==> src/rtl/inst_fetch_queue_if.sv <==
// Fetch-to-decode handshake bundle for the instruction prefetch queue.
// Master is the fetch/decode side; slave is the queue itself.
interface inst_fetch_queue_if #(
  parameter int unsigned DEPTH  = 4,
  parameter int unsigned ADDR_W = 32,
  parameter int unsigned DATA_W = 32
);
  localparam int unsigned CNT_W = $clog2(DEPTH) + 1;

  logic              flush;
  logic              fetch_valid;
  logic [ADDR_W-1:0] fetch_pc;
  logic [DATA_W-1:0] fetch_inst;
  logic              fetch_ready;
  logic              id_valid;
  logic [ADDR_W-1:0] id_pc;
  logic [DATA_W-1:0] id_inst;
  logic              id_ready;
  logic [CNT_W-1:0]  count;

  modport master (
    output flush, fetch_valid, fetch_pc, fetch_inst, id_ready,
    input  fetch_ready, id_valid, id_pc, id_inst, count
  );

  modport slave (
    input  flush, fetch_valid, fetch_pc, fetch_inst, id_ready,
    output fetch_ready, id_valid, id_pc, id_inst, count
  );
endinterface

==> src/rtl/inst_fetch_queue.sv <==
// Prefetch FIFO of {pc, instruction} pairs between fetch and decode.
// Occupancy alone decides full/empty; an empty head reads as a NOP bubble.
module inst_fetch_queue #(
  parameter int unsigned DEPTH  = 4,
  parameter int unsigned ADDR_W = 32,
  parameter int unsigned DATA_W = 32
) (
  input  logic               clk,
  input  logic               rst_n,
  inst_fetch_queue_if.slave  bus
);
  localparam int unsigned PTR_W = $clog2(DEPTH);
  localparam int unsigned CNT_W = PTR_W + 1;

  logic [ADDR_W-1:0] pc_mem   [DEPTH];
  logic [DATA_W-1:0] inst_mem [DEPTH];

  logic [PTR_W-1:0] wr_ptr_q, wr_ptr_d;
  logic [PTR_W-1:0] rd_ptr_q, rd_ptr_d;
  logic [CNT_W-1:0] count_q, count_d;
  logic             not_empty;
  logic             not_full;
  logic             push;
  logic             pop;

  assign not_empty = (count_q != '0);
  assign not_full  = (count_q != CNT_W'(DEPTH));
  assign push      = bus.fetch_valid & not_full;
  assign pop       = not_empty & bus.id_ready;

  // Flush wins over any same-cycle push or pop.
  always_comb begin
    wr_ptr_d = wr_ptr_q;
    rd_ptr_d = rd_ptr_q;
    count_d  = count_q;
    if (bus.flush) begin
      wr_ptr_d = '0;
      rd_ptr_d = '0;
      count_d  = '0;
    end else begin
      if (push) wr_ptr_d = wr_ptr_q + PTR_W'(1);
      if (pop)  rd_ptr_d = rd_ptr_q + PTR_W'(1);
      count_d = count_q + CNT_W'(push) - CNT_W'(pop);
    end
  end

  always_ff @(posedge clk or negedge rst_n) begin
    if (!rst_n) begin
      wr_ptr_q <= '0;
      rd_ptr_q <= '0;
      count_q  <= '0;
    end else begin
      wr_ptr_q <= wr_ptr_d;
      rd_ptr_q <= rd_ptr_d;
      count_q  <= count_d;
    end
  end

  // Storage needs no reset; only entries covered by count are ever observed.
  always_ff @(posedge clk) begin
    if (push && !bus.flush) begin
      pc_mem[wr_ptr_q]   <= bus.fetch_pc;
      inst_mem[wr_ptr_q] <= bus.fetch_inst;
    end
  end

  assign bus.fetch_ready = not_full;
  assign bus.id_valid    = not_empty;
  assign bus.id_pc       = not_empty ? pc_mem[rd_ptr_q]   : '0;
  assign bus.id_inst     = not_empty ? inst_mem[rd_ptr_q] : '0;
  assign bus.count       = count_q;

  a_count_bound: assert property (@(posedge clk) disable iff (!rst_n)
    count_q <= CNT_W'(DEPTH));
  a_bubble_zero: assert property (@(posedge clk) disable iff (!rst_n)
    !not_empty |-> (bus.id_pc == '0 && bus.id_inst == '0));
endmodule

==> src/flat_wrapper.sv <==
// flat-port wrapper written by rule: the top's interface ports become plain ports
module inst_fetch_queue_flat 
#(
  parameter int unsigned DEPTH  = 4,
  parameter int unsigned ADDR_W = 32,
  parameter int unsigned DATA_W = 32
)
  (clk, rst_n, bus_flush, bus_fetch_valid, bus_fetch_pc, bus_fetch_inst, bus_id_ready, bus_fetch_ready, bus_id_valid, bus_id_pc, bus_id_inst, bus_count);
  inst_fetch_queue_if #(.DEPTH(DEPTH), .ADDR_W(ADDR_W), .DATA_W(DATA_W)) bus_i ();
  input  logic clk;
  input  logic rst_n;
  input wire logic [$bits(bus_i.flush)-1:0] bus_flush;
  input wire logic [$bits(bus_i.fetch_valid)-1:0] bus_fetch_valid;
  input wire logic [$bits(bus_i.fetch_pc)-1:0] bus_fetch_pc;
  input wire logic [$bits(bus_i.fetch_inst)-1:0] bus_fetch_inst;
  input wire logic [$bits(bus_i.id_ready)-1:0] bus_id_ready;
  output wire logic [$bits(bus_i.fetch_ready)-1:0] bus_fetch_ready;
  output wire logic [$bits(bus_i.id_valid)-1:0] bus_id_valid;
  output wire logic [$bits(bus_i.id_pc)-1:0] bus_id_pc;
  output wire logic [$bits(bus_i.id_inst)-1:0] bus_id_inst;
  output wire logic [$bits(bus_i.count)-1:0] bus_count;
  assign bus_i.flush = bus_flush;
  assign bus_i.fetch_valid = bus_fetch_valid;
  assign bus_i.fetch_pc = bus_fetch_pc;
  assign bus_i.fetch_inst = bus_fetch_inst;
  assign bus_i.id_ready = bus_id_ready;
  assign bus_fetch_ready = bus_i.fetch_ready;
  assign bus_id_valid = bus_i.id_valid;
  assign bus_id_pc = bus_i.id_pc;
  assign bus_id_inst = bus_i.id_inst;
  assign bus_count = bus_i.count;
  inst_fetch_queue #(.DEPTH(DEPTH), .ADDR_W(ADDR_W), .DATA_W(DATA_W)) u_core (.clk(clk), .rst_n(rst_n), .bus(bus_i));
endmodule
==> config.mk <==
export PLATFORM = ihp-sg13g2
export DESIGN_NAME = inst_fetch_queue_flat
export DESIGN_NICKNAME = d
export VERILOG_FILES = /design/src/rtl/inst_fetch_queue_if.sv /design/src/rtl/inst_fetch_queue.sv /design/src/flat_wrapper.sv
export SDC_FILE = /design/constraint.sdc
export NUM_CORES = 1
export LEC_CHECK = 0
export ABC_AREA = 1
export BUFFER_PORTS_ARGS = -buffer_cell sg13g2_buf_2
export CELL_PAD_IN_SITES_DETAIL_PLACEMENT = 2
export CELL_PAD_IN_SITES_GLOBAL_PLACEMENT = 2
export CORE_AREA = 20 20 265 268
export CTS_CLUSTER_SIZE = 5
export DETAILED_ROUTE_END_ITERATION = 16
export DIE_AREA = 0 0 285 288
export PLACE_DENSITY = 0.85
export SYNTH_ARGS = -nofsm -noshare
export SYNTH_HDL_FRONTEND = slang
export SYNTH_SLANG_ARGS = --single-unit
==> constraint.sdc <==
create_clock -name clk -period 1.4 [get_ports clk]
set_input_delay 0.21 -clock clk [delete_from_list [all_inputs] [get_ports clk]]
set_output_delay 0.21 -clock clk [all_outputs]
set_load 0.01 [all_outputs]
==> results.tsv <==
metric	value	unit
R2R Setup Slk	-0.12	ns
RSZ-0062 raised after global routing	yes	
Syn. warnings	1	
CTS Buf Count	62	
compound-gate portion of the synthesized area	17.52	%
routed vias/inst	5.986	
die area	82080	um2
initial antenna violation count	0	
mux cell area share after synthesis	0	%
Initial Utilization	40.05	%
synth unique cells	20	
Routed Antenna Nets	0	
worst vdd ir	0.02753	V
Final HPWL DP	42720	um
routability cong.	0.5055	
clk buf depth	3	
register area share after synthesis	54.33	%
Layout area overhead	41.04	%
die width	285	um
post-synthesis simple-gate area fraction	16.15	%
max-fanout violation count	0	
synthesized flop and latch total	263	
Slew @ Worst Pin	0.2260	ns
Setup CP Type	flip-flop to flip-flop	
total congestion overflow	0	
Clock Latency Late Sink	0.34	ns
Root Buffer	buf_8	
1st-iter DRT viols	605	
share of layout cells above drive strength 1	24.53	%
Layout fillers	3443	
core area	59220	um2
number of remaining DRC errors	0	
FF-to-FF path depth	12	
Final setup viols	111	
clk_skew	0.01523	ns
final instance area	33450	um2
Sinks on Clock Net	263	
synth cell count leaders	o21ai_1 (324), nand2_1 (266), dfrbpq_1 (263), inv_1 (141), a21oi_1 (134)	
largest family of logic cells by synthesized area	compound AO/OA/AOI/OAI gates	
HP Class	primary input to flip-flop	
mean cell area of the mapped netlist	16.38	um2
Avg WL per Cell	34.89	um
number of global-route vias before repair	12610	
GRT Overall Usage	10.00	%
total power	26.22	mW
tap cell count	0	
Metal3 wire length	26270	um
reg2reg start	u_core.bus.count[0]	
Tcrit/Tclk final	108.3	%
H-Tree Level Count	3	
maximum fanout along the worst path	8	
Nets	2105	
Post-DP Area	26690	um2
Max Cap Violations	0	
diode count	0	
storage element area	12890	um2
final worst slack	-0.1155	ns
top_reg_cell synth	dfrbpq_1	
post-synthesis xor/xnor area fraction	0	%
crit end category	flip-flop	
I/O pin count	138	
Setup crit start kind	flip-flop	
worst path required time	1.57	ns
Hold Path End	u_core.pc_mem[0][7]	
multi-input logic area	8468	um2
top-count cell post-synth	o21ai_1	
CTS tree	built	
synthesized area	23720	um2
DIE HEIGHT	288	um
Max-slew headroom	90.99	%
# rows	64	
final hold vios	0	
outcome	finished, violations left	
WL final	71110	um
Pre-antenna DRT Iters	5	
Synth top area share	54.33	%
Max Freq	659.8	MHz
WL Metal2	43130	um
largest net degree at the start of global routing	9	
CTS clk-pin slew, worst paths	0.02	ns
Metal4 WL post-DR	1706	um
violated checks	setup timing	
Critical Path AT	1.69	ns
Slew Viols, Final	0	
R2R Path End	u_core.inst_mem[1][17]	
global-route wire length before repair	96340	um
P per Cell Area	783.8	nW/um2
Synth area leaders	dfrbpq_1 (54%), o21ai_1 (12%), nand2_1 (8.1%), a21oi_1 (5.1%), nand2b_1 (4.9%)	
Synth Instances	1448	
Final min period	1.516	ns
leak pwr	1879	nW
# port buffers	137	
Hold Crit Start	bus_fetch_pc[7]	
cell taking the most area after synthesis	dfrbpq_1	
total number of vias	12200	
hold path cells	3	
layout make-up:
class | instances | area share [%]
clock buffers | 65 | 8.229
clock inverters | 1 | 0.02170
inverters | 141 | 2.343
multi-input cells | 933 | 25.32
flip-flops and latches | 263 | 38.55
tie cells | 256 | 5.555
repair buffers | 379 | 19.99
how the worst max path moves through the flow:
stage,to,startpoint,cells after the start
final,u_core.inst_mem[1][17],u_core.bus.count[0],12
after global routing,bus_id_pc[1],u_core.rd_ptr_q[0],7
after CTS,bus_id_inst[14],u_core.rd_ptr_q[0],8
after detailed placement,bus_id_inst[29],u_core.rd_ptr_q[0],8
after global placement,u_core.pc_mem[3][7],bus_fetch_valid,7
after floorplan,u_core.inst_mem[1][0],u_core.bus.count[0],9
state kept, by name (all words and copies together) (netlist names):
register	cells
u_core.wr_ptr_q	2
u_core.inst_mem	128
u_core.pc_mem	128
u_core.rd_ptr_q	2
u_core.bus.count	3
report_power, final:
part	internal (mW)	switching, mW	total, mW
logic	1.84	2.16	4.01
clock network	6.23	2.85	9.08
registers	12.4	0.692	13.1
total	20.5	5.71	26.2
what timing repair did:
| action | in CTS | in global routing |
|---|---|---|
| gates resized for setup | 224 | 256 |
| setup buffers | 13 | 26 |
| endpoints found under the setup margin | 64 | 289 |
| hold endpoints to repair | 0 | 0 |
| hold buffers | 0 | 0 |
| pin swaps | 54 | 78 |
cells by family after synthesis:
logic type / count (synthesis)
AOI/OAI and AO/OA: 458
buffers and inverters: 251
DFF: 263
other: 1
and+or+nand+nor: 475
worst max-delay path: stages (launching register included):
cell and delay (ns):
dfrbpq_2 0.19, nor2_2 0.05, buf_2 0.09, nand2_2 0.05
nand2_2 0.06, nor2_2 0.14, buf_1 0.11, nand3_1 0.12
buf_2 0.12, buf_8 0.09, buf_16 0.08, buf_16 0.07
o21ai_1 0.16
metrics by stage:
step	utilization (%)	std cells	setup WS (ns)	hold WS [ns]	setup TNS, ns
after floorplan	-	1703	0.3470	0.2640	0
after global placement	45.07	1934	0.1555	0.2745	0
after detailed placement	45.07	1934	0.08123	0.2787	0
after CTS	52.56	2013	-0.05351	0.08322	-1.536
after global routing	56.48	2038	-0.2208	0.08735	-21.04
final	56.48	2038	-0.1155	0.1192	-2.967
cell usage in the layout (no fill, tap or decap), types with 3 or more instances in the layout:
master / netlist / routed
nand3_1: 68 / 68
inv_4: 0 / 3
o21ai_1: 324 / 324
nand2_1: 266 / 250
inv_1: 141 / 138
tiehi: 1 / 256
nand2_2: 2 / 18
nor2_1: 4 / 4
dfrbpq_2: 0 / 5
buf_4: 5 / 27
a21oi_1: 134 / 57
buf_1: 31 / 51
buf_16: 14 / 118
a21oi_2: 0 / 77
buf_2: 19 / 174
dfrbpq_1: 263 / 258
buf_8: 41 / 74
nand2b_1: 128 / 127
per-layer routing:
| metal | global-route usage, % | vias to the layer above | part of all wire, % |
|---|---|---|---|
| Metal5 | 0 | - | 0.0042 |
| Metal4 | 0.2950 | 2 | 2.4 |
| Metal3 | 13.78 | 246 | 37 |
| Metal2 | 27.33 | 6062 | 61 |
| Metal1 | - | 5889 | - |
Power figures use the tool's default switching activity.
